<file path="config.mk">
export PLATFORM = ihp-sg13g2
export DESIGN_NAME = nic_apb_router
export DESIGN_NICKNAME = d
export VERILOG_FILES = /design/src/rtl/nic_apb_router.sv
export SDC_FILE = /design/constraint.sdc
export NUM_CORES = 1
export LEC_CHECK = 0
export ABC_AREA = 0
export BUFFER_PORTS_ARGS = -buffer_cell sg13g2_buf_4
export CAP_MARGIN = 0
export CORE_MARGIN = 24
export CORE_UTILIZATION = 36
export DETAILED_ROUTE_END_ITERATION = 10
export GPL_TIMING_DRIVEN = 0
export HOLD_SLACK_MARGIN = 0.03
export PLACE_DENSITY = 0.63
export SLEW_MARGIN = 25
export SYNTH_ARGS = -nofsm -noshare
export SYNTH_HDL_FRONTEND = slang
export SYNTH_SLANG_ARGS = --single-unit
</file>
<file path="constraint.sdc">
create_clock -name clock -period 1.3 [get_ports clock]
set_input_delay 0 -clock clock [delete_from_list [all_inputs] [get_ports clock]]
set_output_delay 0 -clock clock [all_outputs]
set_load 0.02 [all_outputs]
</file>
<file path="src/rtl/nic_apb_router.sv">
// nic_apb_router: registered APB 1-to-NUM_M node, one-hot select decoded from paddr[SEL_LSB +: IW].
// Build option NIC_APB_TIMEOUT_EN bounds downstream wait states to TIMEOUT ACCESS cycles.
module nic_apb_router #(
  parameter int AW      = 32,
  parameter int DW      = 32,
  parameter int NUM_M   = 4,
  parameter int SEL_LSB = 12,
  parameter int TIMEOUT = 255
) (
  input  logic                clock,
  input  logic                resetn,
  input  logic [AW-1:0]       s_paddr,
  input  logic [2:0]          s_pprot,
  input  logic                s_psel,
  input  logic                s_penable,
  input  logic                s_pwrite,
  input  logic [DW-1:0]       s_pwdata,
  input  logic [DW/8-1:0]     s_pstrb,
  output logic                s_pready,
  output logic                s_pslverr,
  output logic [DW-1:0]       s_prdata,
  output logic [AW-1:0]       m_paddr,
  output logic [2:0]          m_pprot,
  output logic [NUM_M-1:0]    m_psel,
  output logic                m_penable,
  output logic                m_pwrite,
  output logic [DW-1:0]       m_pwdata,
  output logic [DW/8-1:0]     m_pstrb,
  input  logic [NUM_M-1:0]    m_pready,
  input  logic [NUM_M-1:0]    m_pslverr,
  input  logic [NUM_M*DW-1:0] m_prdata
);
  // state  | meaning
  // IDLE   | waiting for an upstream setup phase
  // SETUP  | downstream psel asserted, penable low
  // ACCESS | downstream penable high, waiting for the selected pready
  // RESP   | upstream pready with captured pslverr/prdata
  // ERR    | upstream pready with pslverr, no downstream access
  localparam int IW = (NUM_M > 1) ? $clog2(NUM_M) : 1;

  typedef enum logic [2:0] {IDLE, SETUP, ACCESS, RESP, ERR} state_t;

  state_t             state_q, state_n;
  logic [IW-1:0]      idx_q, idx_n, idx_in;
  logic [AW-1:0]      paddr_n;
  logic [2:0]         pprot_n;
  logic               pwrite_n;
  logic [DW-1:0]      pwdata_n;
  logic [DW/8-1:0]    pstrb_n;
  logic [NUM_M-1:0]   psel_n;
  logic               penable_n;
  logic               pready_n;
  logic               pslverr_n;
  logic [DW-1:0]      prdata_n;

`ifdef NIC_APB_TIMEOUT_EN
  localparam int CW_RAW = $clog2(TIMEOUT + 1);
  localparam int CW     = (CW_RAW < 8) ? 8 : ((CW_RAW > 16) ? 16 : CW_RAW);
  logic [CW-1:0]      cnt_q, cnt_n;
`endif

  assign idx_in = s_paddr[SEL_LSB +: IW];

  always_comb begin
    state_n   = state_q;
    idx_n     = idx_q;
    paddr_n   = m_paddr;
    pprot_n   = m_pprot;
    pwrite_n  = m_pwrite;
    pwdata_n  = m_pwdata;
    pstrb_n   = m_pstrb;
    psel_n    = m_psel;
    penable_n = m_penable;
    pready_n  = 1'b0;
    pslverr_n = 1'b0;
    prdata_n  = '0;
`ifdef NIC_APB_TIMEOUT_EN
    cnt_n     = cnt_q;
`endif
    case (state_q)
      IDLE: begin
        if (s_psel && !s_penable) begin
          if (int'(idx_in) < NUM_M) begin
            idx_n    = idx_in;
            paddr_n  = s_paddr;
            pprot_n  = s_pprot;
            pwrite_n = s_pwrite;
            pwdata_n = s_pwdata;
            pstrb_n  = s_pstrb;
            psel_n   = NUM_M'(1) << idx_in;
            state_n  = SETUP;
          end else begin
            // unmapped: answer immediately, leave the downstream buses untouched
            pready_n  = 1'b1;
            pslverr_n = 1'b1;
            state_n   = ERR;
          end
        end
      end
      SETUP: begin
        penable_n = 1'b1;
        state_n   = ACCESS;
`ifdef NIC_APB_TIMEOUT_EN
        cnt_n     = '0;
`endif
      end
      ACCESS: begin
        if (m_pready[idx_q]) begin
          psel_n    = '0;
          penable_n = 1'b0;
          pready_n  = 1'b1;
          pslverr_n = m_pslverr[idx_q];
          prdata_n  = m_pwrite ? '0 : m_prdata[idx_q*DW +: DW];
          state_n   = RESP;
        end
`ifdef NIC_APB_TIMEOUT_EN
        else if (cnt_q >= CW'(TIMEOUT - 1)) begin
          psel_n    = '0;
          penable_n = 1'b0;
          pready_n  = 1'b1;
          pslverr_n = 1'b1;
          state_n   = ERR;
        end else begin
          cnt_n = cnt_q + CW'(1);
        end
`endif
      end
      RESP:    state_n = IDLE;
      ERR:     state_n = IDLE;
      default: state_n = IDLE;
    endcase
  end

  always_ff @(posedge clock) begin
    if (!resetn) begin
      state_q   <= IDLE;
      idx_q     <= '0;
      m_paddr   <= '0;
      m_pprot   <= '0;
      m_pwrite  <= 1'b0;
      m_pwdata  <= '0;
      m_pstrb   <= '0;
      m_psel    <= '0;
      m_penable <= 1'b0;
      s_pready  <= 1'b0;
      s_pslverr <= 1'b0;
      s_prdata  <= '0;
`ifdef NIC_APB_TIMEOUT_EN
      cnt_q     <= '0;
`endif
    end else begin
      state_q   <= state_n;
      idx_q     <= idx_n;
      m_paddr   <= paddr_n;
      m_pprot   <= pprot_n;
      m_pwrite  <= pwrite_n;
      m_pwdata  <= pwdata_n;
      m_pstrb   <= pstrb_n;
      m_psel    <= psel_n;
      m_penable <= penable_n;
      s_pready  <= pready_n;
      s_pslverr <= pslverr_n;
      s_prdata  <= prdata_n;
`ifdef NIC_APB_TIMEOUT_EN
      cnt_q     <= cnt_n;
`endif
    end
  end

endmodule

</file>
==> metrics.md, run 1 <==
| Metric | Value |
|---|---|
| Syn. warnings | 1 |
| Net Switching | 0.00207 W |
| Period utilization | 0.970 |
| CTS Sinks | 113 |
| DP HPWL | 27600 um |
| Crit-path most repeated cell | buf_8 |
| Initial antenna violation count | 0 |
| Final TNS setup | 0 ns |
| Final Hold Fails | 0 |
| # placed instances | 975 |
| Post-route insts no fill | 1248 |
| Post-synth top area share | 0.537 |
| DRT iter0 DRCs | 271 |
| Slew @ Worst Pin | 0.256 ns |
| WL/cell | 31.0 um |
| Crit path cell chain | buf_16, buf_8, mux2_1, and3_2, o21ai_1, buf_8, buf_16, buf_8, nor3_2 |
| CP bufs+invs | 5 |
| Area Growth Syn to Fin | 106% |
| Leakage | 700 nW |
| Die width | 217 um |
| Max-fanout violation count | 1 |
| Max_cap viols | 0 |
| Synth unique cells | 25 |
| Register share of total power | 0.422 |
| Final setup fails | 0 |
| Clk_skew | 0.00367 ns |
| Relative slew slack | 0.898 |
| Io pins | 323 |
| CTS tree | done |
| PwrDens | 553 nW/um^2 |
| Total grt overflow | 0 |
| H-tree depth | 5 |
| Number of max-slew violations in the final report | 0 |
| Vias | 6177 |
| Cell accounting for the most synthesized area | dfrbpq_1 |
| Vias in the first global route | 6958 |
| Critical path's top delay family | buffers and inverters |
| Final Core Density | 0.754 |
| Post-Syn Instances | 504 |
| HP Class | primary input to register |
| Worst setup path category | register to register |
| Nets@finish | 1447 |
| CTS Buf Count | 49 |
| Min Hold Slack | 0.111 ns |
| Register area share after synthesis | 0.537 |
| Core box area | 28100 sq um |
| FP Rows | 44 |
| Max VDD drop | 0.0120 V |
| Logic pwr share | 0.143 |
| Outcome | complete, but fails checks |
| P_int | 0.00964 W |
| Clock power frac | 0.436 |
| Post-route antenna net violation count | 0 |
| Crit start category | register |
| Final WS setup | 0.0389 ns |
| Synth area leaders | dfrbpq_1, mux4_1, a21oi_1, nand2b_1, nand2_1 |
| Worst Setup End Kind | register |
| Drt drc | 0 |
| DIE AREA | 47200 sq um |
| Main synth FF type | dfrbpq_1 |
| Share of cells above drive strength 1 | 0.358 |
| RD Place Congestion | 0.658 |
| Tap cells | 0 |
| Worst path arrival time | 1.49 ns |
| Failing checks | fanout limit |
| CTS root buf | buf_8 |
| Top cells by count, synth | dfrbpq_1, a21oi_1, nand2b_1 |
| Critical path's slowest cell | dfrbpq_2 |
| Clock-pin slew on the worst setup and hold paths | 0.02 ns |
| N_diodes | 0 |
| Worst slack, placed | -0.474 ns |
| First-pass GRT wire length | 56300 um |
| Pin count of the biggest net entering global routing | 17 |
| Switching Fraction | 0.177 |
| Mapped Area | 10300 sq um |
| Clock Latency Late Sink | 0.36 ns |
| Initial Util | 0.367 |
| Mean Syn Cell Area | 20.5 sq um |
| Global Route Usage Sum | 0.109 |
| Port bufs | 321 |
| Die height | 217 um |
| Most frequent cell after synthesis | dfrbpq_1 |
| Max clock buf depth | 3 |
| Via/cell ratio | 4.95 |
| Post-layout min period | 1.26 ns |
| First drt pass iteration count | 4 |
| Final wirelength | 38700 um |
| CP peak stage delay | 0.20 ns |
| Critical path peak fanout | 8 |
| FMAX | 793 MHz |
| Worst path required time | 1.53 ns |
| Synth Register Bits | 113 |
## final timing paths
path	slack, ns	start	cells after the start	end
max	0.04	m_paddr[13]	9	s_prdata[19]
max reg2reg	0.04	m_paddr[13]	9	s_prdata[19]
min reg2reg	0.30	m_paddr[0]	2	m_paddr[0]
min	0.11	s_penable	7	m_pstrb[1]
## repair_timing
| item | 4_1_cts | 5_1_grt |
|---|---|---|
| setup buffers | 2 | 3 |
| gates resized for setup | 30 | 9 |
| pin swaps | 1 | 3 |
| hold buffers | 205 | 0 |
| hold endpoints to repair | 110 | 0 |
| setup endpoints to repair | 101 | 71 |
## sequential cells by signal, indices dropped and copies added (netlist names)
name,cells
m_pprot,3
m_pwdata,32
s_prdata,32
m_pwrite,1
s_pready,1
s_pslverr,1
m_paddr,32
m_penable,1
m_psel,4
state_q,2
m_pstrb,4
## power groups by stage
stage,Combinational [W],Sequential (W),Clock [W]
detailed placement,0.00121,0.00497,0
finish,0.00167,0.00494,0.00510
CTS,0.00163,0.00494,0.00515
global route,0.00178,0.00494,0.00535
floorplan,0.000493,0.00503,0
global placement,0.00116,0.00496,0
## stage by stage
stage	total power, W	cell area (sq um)
floorplan	0.00552	11100
detailed placement	0.00618	16100
global route	0.0121	21200
global placement	0.00612	15800
finish	0.0117	21200
CTS	0.0117	21100
## per-layer routing
layer / global-route usage / up-vias / wire length [um]
Metal5: 0 / - / 69
Metal4: 0.00434 / 4 / 1080
Metal1: - / 3181 / -
Metal3: 0.171 / 107 / 17000
Metal2: 0.270 / 2885 / 20500
## area by class of cell
type                    instances  area [sq um]
plain buffers                  41           635
clock buffers                  49          1500
clock inverters                15          81.6
fillers                      1066          6910
inverters                      38           207
multi-input cells             310          3920
flip-flops and latches        113          5540
tie cells                     113           820
repair buffers                569          8480
## worst register-to-register path: cells and delay by family, from the launching register on
family / cells / stage delay, ns
buffers and inverters: 5 / 0.44
AND/OR/NAND/NOR: 2 / 0.25
flip-flops: 1 / 0.20
multiplexers: 1 / 0.14
AO/OA/AOI/OAI: 1 / 0.10
## cell usage in the layout (no fill, tap or decap), types with 33 or more instances in the layout
cell type	count
tiehi	113
mux4_1	33
buf_1	41
dfrbpq_1	111
dlygate4sd3_1	205
buf_8	48
inv_1	53
buf_4	332
nand2b_1	74
a21oi_1	74
nand2_1	72
## kinds of logic after synthesis
family	after synthesis	share of synthesized area
other cells	1	0.000704
mux	39	0.133
compound gates	75	0.0660
flops	113	0.537
buf+inv	80	0.0826
simple gates	196	0.181
No activity file was read; power rests on OpenSTA's default activity.
==> inputs of run 2 (changes only) <==
RECOVER_POWER = 50   (was not set)
==> metrics.md, run 2 (synthesis gave the netlist of run 1 again) <==
| Metric | Value |
|---|---|
| RD Place Congestion | 0.658 (unchanged) |
| Outcome | complete, but fails checks |
| Via/cell ratio | 5.00 (+1.0%) |
| Area after DPL | 16100 sq um (unchanged) |
| Worst setup path category | register to register |
| Clk_skew | 0.00372 ns (+0.0000557 ns) |
| Final setup fails | 0 (unchanged) |
| Min Hold Slack | 0.111 ns (+0.000158 ns) |
| Core box area | 28100 sq um (unchanged) |
| CTS tree | done |
| DRT iter0 DRCs | 314 (+16%) |
| Nets@finish | 1447 (unchanged) |
| # placed instances | 975 (unchanged) |
| Total grt overflow | 0 (unchanged) |
| Clock Latency Late Sink | 0.36 ns (about the same) |
| Internal reg-to-reg setup slack | 0.04 ns (about the same) |
| Critical path peak fanout | 8 (unchanged) |
| Top Registers | m_paddr: 32 flops, m_pwdata: 32 flops, s_prdata: 32 flops |
| Post-route antenna net violation count | 0 (unchanged) |
| FP Rows | 44 (unchanged) |
| Relative slew slack | 0.897 (about the same) |
| Max-fanout violation count | 1 (unchanged) |
| N_diodes | 0 (unchanged) |
| Final Core Density | 0.726 (-0.0284) |
| Leakage | 719 nW (+2.8%) |
| Io pins | 323 (unchanged) |
| DIE AREA | 47200 sq um (unchanged) |
| Most frequent cells in the layout | buf_4, dlygate4sd3_1, buf_1 |
| R2R depth | 9 (unchanged) |
| Max_cap viols | 0 (unchanged) |
| RSZ-0062 raised after global routing | false |
| WL/cell | 31.1 um (+0.33%) |
| Clock-pin slew on the worst setup and hold paths | 0.02 ns (about the same) |
| Crit start category | register |
| Post-layout min period | 1.26 ns (-0.00528 ns) |
| Hold Path Origin | s_penable |
| Area Growth Syn to Fin | 97.9% |
| Worst path arrival time | 1.48 ns (about the same) |
| CTS Sinks | 113 (unchanged) |
| Worst path required time | 1.53 ns (about the same) |
| Share of cells above drive strength 1 | 0.270 (-0.0881) |
| Crit path cell chain | buf_16, buf_8, mux2_1, and3_2, o21ai_1, buf_8, buf_16, buf_8, nor3_2 |
| Reg2Reg Capture Point | s_prdata[19] |
| Vias in the first global route | 6958 (unchanged) |
| Worst Setup End Kind | register |
| Max clock buf depth | 3 (unchanged) |
| Worst Hold End | m_pstrb[1] |
| DP HPWL | 27600 um (unchanged) |
| CTS root buf | buf_8 |
| Tap cells | 0 (unchanged) |
| Critical path's slowest cell | dfrbpq_2 |
| Failing checks | fanout limit |
| Final Hold Fails | 0 (unchanged) |
| HP Class | primary input to register |
| Worst r2r src | m_paddr[13] |
| CP peak stage delay | 0.20 ns (about the same) |
| Initial antenna violation count | 0 (unchanged) |
| Design area | 20400 sq um (-3.8%) |
| Crit-path most repeated cell | buf_8 |
| Final wirelength | 38800 um (+0.33%) |
| Die height | 217 um (unchanged) |
| CTS Buf Count | 49 (unchanged) |
| First-pass GRT wire length | 56300 um (unchanged) |
| Layout fillers | 1144 (+7.3%) |
| Initial Util | 0.367 (unchanged) |
| PwrDens | 570 nW/um^2 (+3.2%) |
| Hold path cells | 7 (unchanged) |
| FMAX | 796 MHz (+0.42%) |
| Post-route insts no fill | 1248 (unchanged) |
| Port bufs | 321 (unchanged) |
| Number of max-slew violations in the final report | 0 (unchanged) |
| H-tree depth | 5 (unchanged) |
| Global Route Usage Sum | 0.109 (unchanged) |
| First drt pass iteration count | 4 (unchanged) |
| Period utilization | 0.966 (-0.00406) |
| Commonest non-fill, non-tap cell in the layout | buf_4 |
| Slew @ Worst Pin | 0.258 ns (+0.00213 ns) |
| Max VDD drop | 0.0122 V (+2.2%) |
| Drt drc | 0 (unchanged) |
| Vias | 6241 (+1.0%) |
| Pin count of the biggest net entering global routing | 17 (unchanged) |
| Power consumption | 0.0116 W (-0.67%) |
| Die width | 217 um (unchanged) |
-- run 2: cell count changes in the layout (fill, tap and decap cells not counted) --
cell,before,now
buf_4,332,222
buf_1,41,151
-- run 2: metrics by stage --
step	TNS (ns)	setup WS [ns]
final	0	0.0442
after CTS	0	0.00663
after global placement	0	0.156
after global routing	0	0.00137
after floorplan	0	0.189
after detailed placement	-35.42	-0.474
-- run 2: worst max-delay path, delay by kind of cell (launching register included) --
kind	cells	cell delay, ns
AND/OR/NAND/NOR	2	0.24
buffers and inverters	5	0.44
AO/OA/AOI/OAI	1	0.09
multiplexers	1	0.14
flip-flops	1	0.20
-- run 2: worst max path at each step --
stage,depth (start not counted),slack [ns],end,startpoint
after floorplan,7,0.19,s_prdata[15],m_paddr[13]
after CTS,9,0.007,s_prdata[2],m_paddr[13]
after detailed placement,9,-0.47,m_pwdata[30],state_q[0]
final,9,0.04,s_prdata[19],m_paddr[13]
after global placement,7,0.16,s_prdata[23],m_paddr[13]
after global routing,9,0.001,s_prdata[19],m_paddr[13]
-- run 2: timing repair --
item,in CTS,in global routing
resized for setup,30,9
pin swaps,1,3
hold buffers,205,0
setup buffers,2,3
endpoints found under the setup margin,101,71
hold endpoints to repair,110,0
-- run 2: layout make-up --
cell class                 instances  area [sq um]  area share
timing repair buffer             569          7680       0.377
clock inverter                    15          81.6     0.00400
sequential                       113          5540       0.272
clock buffer                      49          1500      0.0737
multi-input combinational        310          3920       0.192
inverter                          38           207      0.0101
tie                              113           820      0.0402
buffer                            41           635      0.0311
-- run 2: metal layers --
metal	GRT usage	vias up	wire (um)
Metal5	0	-	0
Metal4	0.00434	0	699
Metal3	0.171	94	17200
Metal1	-	3183	-
Metal2	0.270	2964	20900
-- run 2: power breakdown --
group | total [W] | internal (W) | switching, W
combinational | 0.00160 | 0.00101 | 0.000593
sequential | 0.00493 | 0.00489 | 0.0000439
clock | 0.00510 | 0.00367 | 0.00143
total | 0.0116 | 0.00957 | 0.00207
==> inputs of run 3 (changes only) <==
ABC_AREA = 1   (was 0)
BUFFER_PORTS_ARGS = -buffer_cell sg13g2_buf_2   (was -buffer_cell sg13g2_buf_4)
SKIP_LAST_GASP = 1   (was not set)
==> metrics.md, run 3 <==
| Metric | Value |
|---|---|
| Relative slew slack | 0.908 (+0.0106) |
| Area Growth Syn to Fin | 90.0% |
| Initial antenna violation count | 0 (unchanged) |
| Crit path cell chain | inv_2, buf_1, buf_2, a21oi_1, o21ai_1, dlygate4sd3_1, a21oi_2 |
| Io pins | 323 (unchanged) |
| Top cells by count, synth | inv_1, dfrbpq_1, a21oi_1 |
| Mux cell area share after synthesis | 0 (-0.133) |
| Final WS setup | 0.0428 ns (-0.00131 ns) |
| RD Place Congestion | 0.628 (-4.5%) |
| Leakage | 685 nW (-4.8%) |
| Share of cells above drive strength 1 | 0.237 (-0.0330) |
| Metal4 wire len | 2450 um (+250%) |
| Layout fillers | 1292 (+13%) |
| Final setup fails | 0 (unchanged) |
| Vias | 7429 (+19%) |
| Final Hold Fails | 0 (unchanged) |
| Port bufs | 321 (unchanged) |
| Slew @ Worst Pin | 0.231 ns (-0.0266 ns) |
| Final wirelength | 41900 um (+7.8%) |
| Clock power frac | 0.436 (-0.003) |
| Mapped Area | 10200 sq um (-0.77%) |
| Number of max-slew violations in the final report | 0 (unchanged) |
| Main combinational cell family by area after synthesis | compound AO/OA/AOI/OAI gates |
| Outcome | complete, but fails checks |
| H-tree depth | 5 (unchanged) |
| HP Class | primary input to register |
| Final TNS setup | 0 ns (unchanged) |
| Post-layout min period | 1.26 ns (+0.00131 ns) |
| Worst path arrival time | 1.50 ns (+0.02 ns) |
| Die width | 217 um (-0.30%) |
| Clock-pin slew on the worst setup and hold paths | 0.03 ns (about the same) |
| Post-Syn Instances | 664 (+32%) |
| CP peak stage delay | 0.42 ns (+0.22 ns) |
| CTS Sinks | 113 (unchanged) |
| FMAX | 795 MHz (-0.10%) |
| Via/cell ratio | 5.20 (+3.9%) |
| Die height | 217 um (-0.30%) |
| Max-fanout violation count | 1 (unchanged) |
| Failing checks | fanout limit |
| Net Switching | 0.00232 W (+12%) |
| Total grt overflow | 0 (unchanged) |
| Commonest non-fill, non-tap cell in the layout | buf_2 |
| N_diodes | 0 (unchanged) |
| Max clock buf depth | 3 (unchanged) |
| CTS tree | done |
| Register area share after synthesis | 0.541 (+0.00419) |
| Crit start category | register |
| Pin count of the biggest net entering global routing | 17 (unchanged) |
| Compound-cell area share of the yosys netlist | 0.235 (+0.169) |
| Global Route Usage Sum | 0.116 (+0.00727) |
| Worst path required time | 1.54 ns (about the same) |
| Vias in the first global route | 7587 (+9.0%) |
| Max VDD drop | 0.0182 V (+49%) |
| Worst setup path category | register to register |
| Period utilization | 0.967 (+0.00100) |
| Drt drc | 0 (unchanged) |
| Mean Syn Cell Area | 15.4 sq um (-25%) |
| CTS Buf Count | 49 (unchanged) |
| Post-route antenna net violation count | 0 (unchanged) |
| Register share of total power | 0.427 (+0.003) |
| Worst slack, placed | -0.447 ns (+0.0271 ns) |
| Simple-Gate Fraction of Synth Area | 0.117 (-0.0639) |
| Clk_skew | 0.00606 ns (+0.00234 ns) |
| DIE AREA | 46900 sq um (-0.60%) |
| Metal2 WL | 21400 um (+2.2%) |
| Logic pwr share | 0.137 (about the same) |
| First drt pass iteration count | 5 (+1) |
| Nets@finish | 1629 (+13%) |
| Cell accounting for the most synthesized area | dfrbpq_1 |
| Switching Fraction | 0.197 (+0.0189) |
| Metal3 routed WL | 18000 um (+4.8%) |
| Core box area | 27400 sq um (-2.6%) |
| CTS root buf | buf_8 |
| Top Registers | m_paddr: 32 flops, m_pwdata: 32 flops, s_prdata: 32 flops |
| WL/cell | 29.3 um (-5.9%) |
| DP HPWL | 28700 um (+4.2%) |
| XOR/XNOR Fraction of Synth Area | 0 (unchanged) |
| Post-synth top area share | 0.541 (+0.00419) |
| Critical path peak fanout | 8 (unchanged) |
| Main synth FF type | dfrbpq_1 |
| DRT iter0 DRCs | 448 (+43%) |
| FP Rows | 43 (-2.3%) |
| Synth area leaders | dfrbpq_1, a21oi_1, o21ai_1, inv_1, nand2b_1 |
| Clock Latency Late Sink | 0.37 ns (about the same) |
| Syn. warnings | 1 (unchanged) |
| Worst Setup End Kind | register |
| Critical path's slowest cell | dlygate4sd3_1 |
| Synth unique cells | 20 (-20%) |
| Tap cells | 0 (unchanged) |
| PwrDens | 606 nW/um^2 (+6.3%) |
| Max_cap viols | 0 (unchanged) |
| P_int | 0.00946 W (-1.1%) |
| Synth Register Bits | 113 (unchanged) |
| Most frequent cells in the layout | buf_2, dlygate4sd3_1, buf_1 |
| Most frequent cell after synthesis | inv_1 |
| First-pass GRT wire length | 60000 um (+6.5%) |
| Initial Util | 0.373 (+0.00668) |
## run 3: cell types whose count changed after synthesis, moves of 10 or more
cell | before | now
buf_1 | 14 | 45
a21oi_1 | 74 | 111
nand2_1 | 72 | 14
buf_2 | 11 | 1
nand3_1 | 1 | 41
nor3_2 | 28 | 0
inv_1 | 38 | 117
o21ai_1 | 1 | 106
mux4_1 | 33 | 0
a21oi_2 | 0 | 30
## run 3: area by class of cell
class	count	area (sq um)	area share
plain buffers	49	415	0.0214
tie cells	113	820	0.0422
multi-input cells	381	3610	0.186
flip-flops and latches	113	5540	0.285
repair buffers	591	6810	0.350
inverters	119	651	0.0335
clock buffers	49	1500	0.0774
clock inverters	15	81.6	0.00420
## run 3: worst max-delay path, delay by kind of cell (launching register included)
family	cells	cell delay (ns)
buffers and inverters	4	0.71
AOI/OAI and AO/OA	3	0.22
DFF	1	0.21
## run 3: kinds of logic after synthesis
group	count (synthesis)
other	1
flip-flops	113
AND/OR/NAND/NOR	134
buffers and inverters	169
AO/OA/AOI/OAI	247
## run 3: worst paths after layout
kind                 from           end  slack [ns]  depth (start not counted)
max reg2reg   m_paddr[13]  s_prdata[10]        0.04                          7
max           m_paddr[13]  s_prdata[10]        0.04                          7
min                s_psel    m_pstrb[0]         0.1                          6
min reg2reg  m_pwdata[21]  m_pwdata[21]        0.28                          2
## run 3: through the flow
step                      hold WS (ns)   util  std cells  instance area, sq um  power [W]
after global routing             0.132  0.710       1430                 19400     0.0122
after floorplan                  0.140      -        776                 11000    0.00563
after detailed placement         0.206  0.522       1146                 14300    0.00620
after global placement           0.205  0.510       1097                 14000    0.00613
after CTS                       0.0595  0.711       1425                 19500     0.0118
final                           0.0954  0.710       1430                 19400     0.0118
## run 3: timing repair
action / CTS / global route
setup endpoints to repair: 90 / 96
resized for setup: 25 / 33
pin swaps: 2 / 4
setup buffers: 5 / 7
hold buffers: 210 / 0
endpoints found under the hold margin: 112 / 0
## run 3: per-layer routing
metal | up-vias | GRT usage | share of wire
Metal5 | - | 0 | 0
Metal4 | 2 | 0.0113 | 0.058
Metal3 | 297 | 0.177 | 0.43
Metal2 | 3466 | 0.288 | 0.51
Metal1 | 3664 | - | -
## run 3: power by group through the flow
| stage | combinational (W) | clock (W) | sequential (W) |
|---|---|---|---|
| 6_report | 0.00162 | 0.00513 | 0.00503 |
| 5_1_grt | 0.00174 | 0.00538 | 0.00504 |
| 4_1_cts | 0.00157 | 0.00518 | 0.00503 |
| 3_5_place_dp | 0.00114 | 0 | 0.00506 |
| 3_3_place_gp | 0.00108 | 0 | 0.00505 |
| 2_1_floorplan | 0.000468 | 0 | 0.00516 |
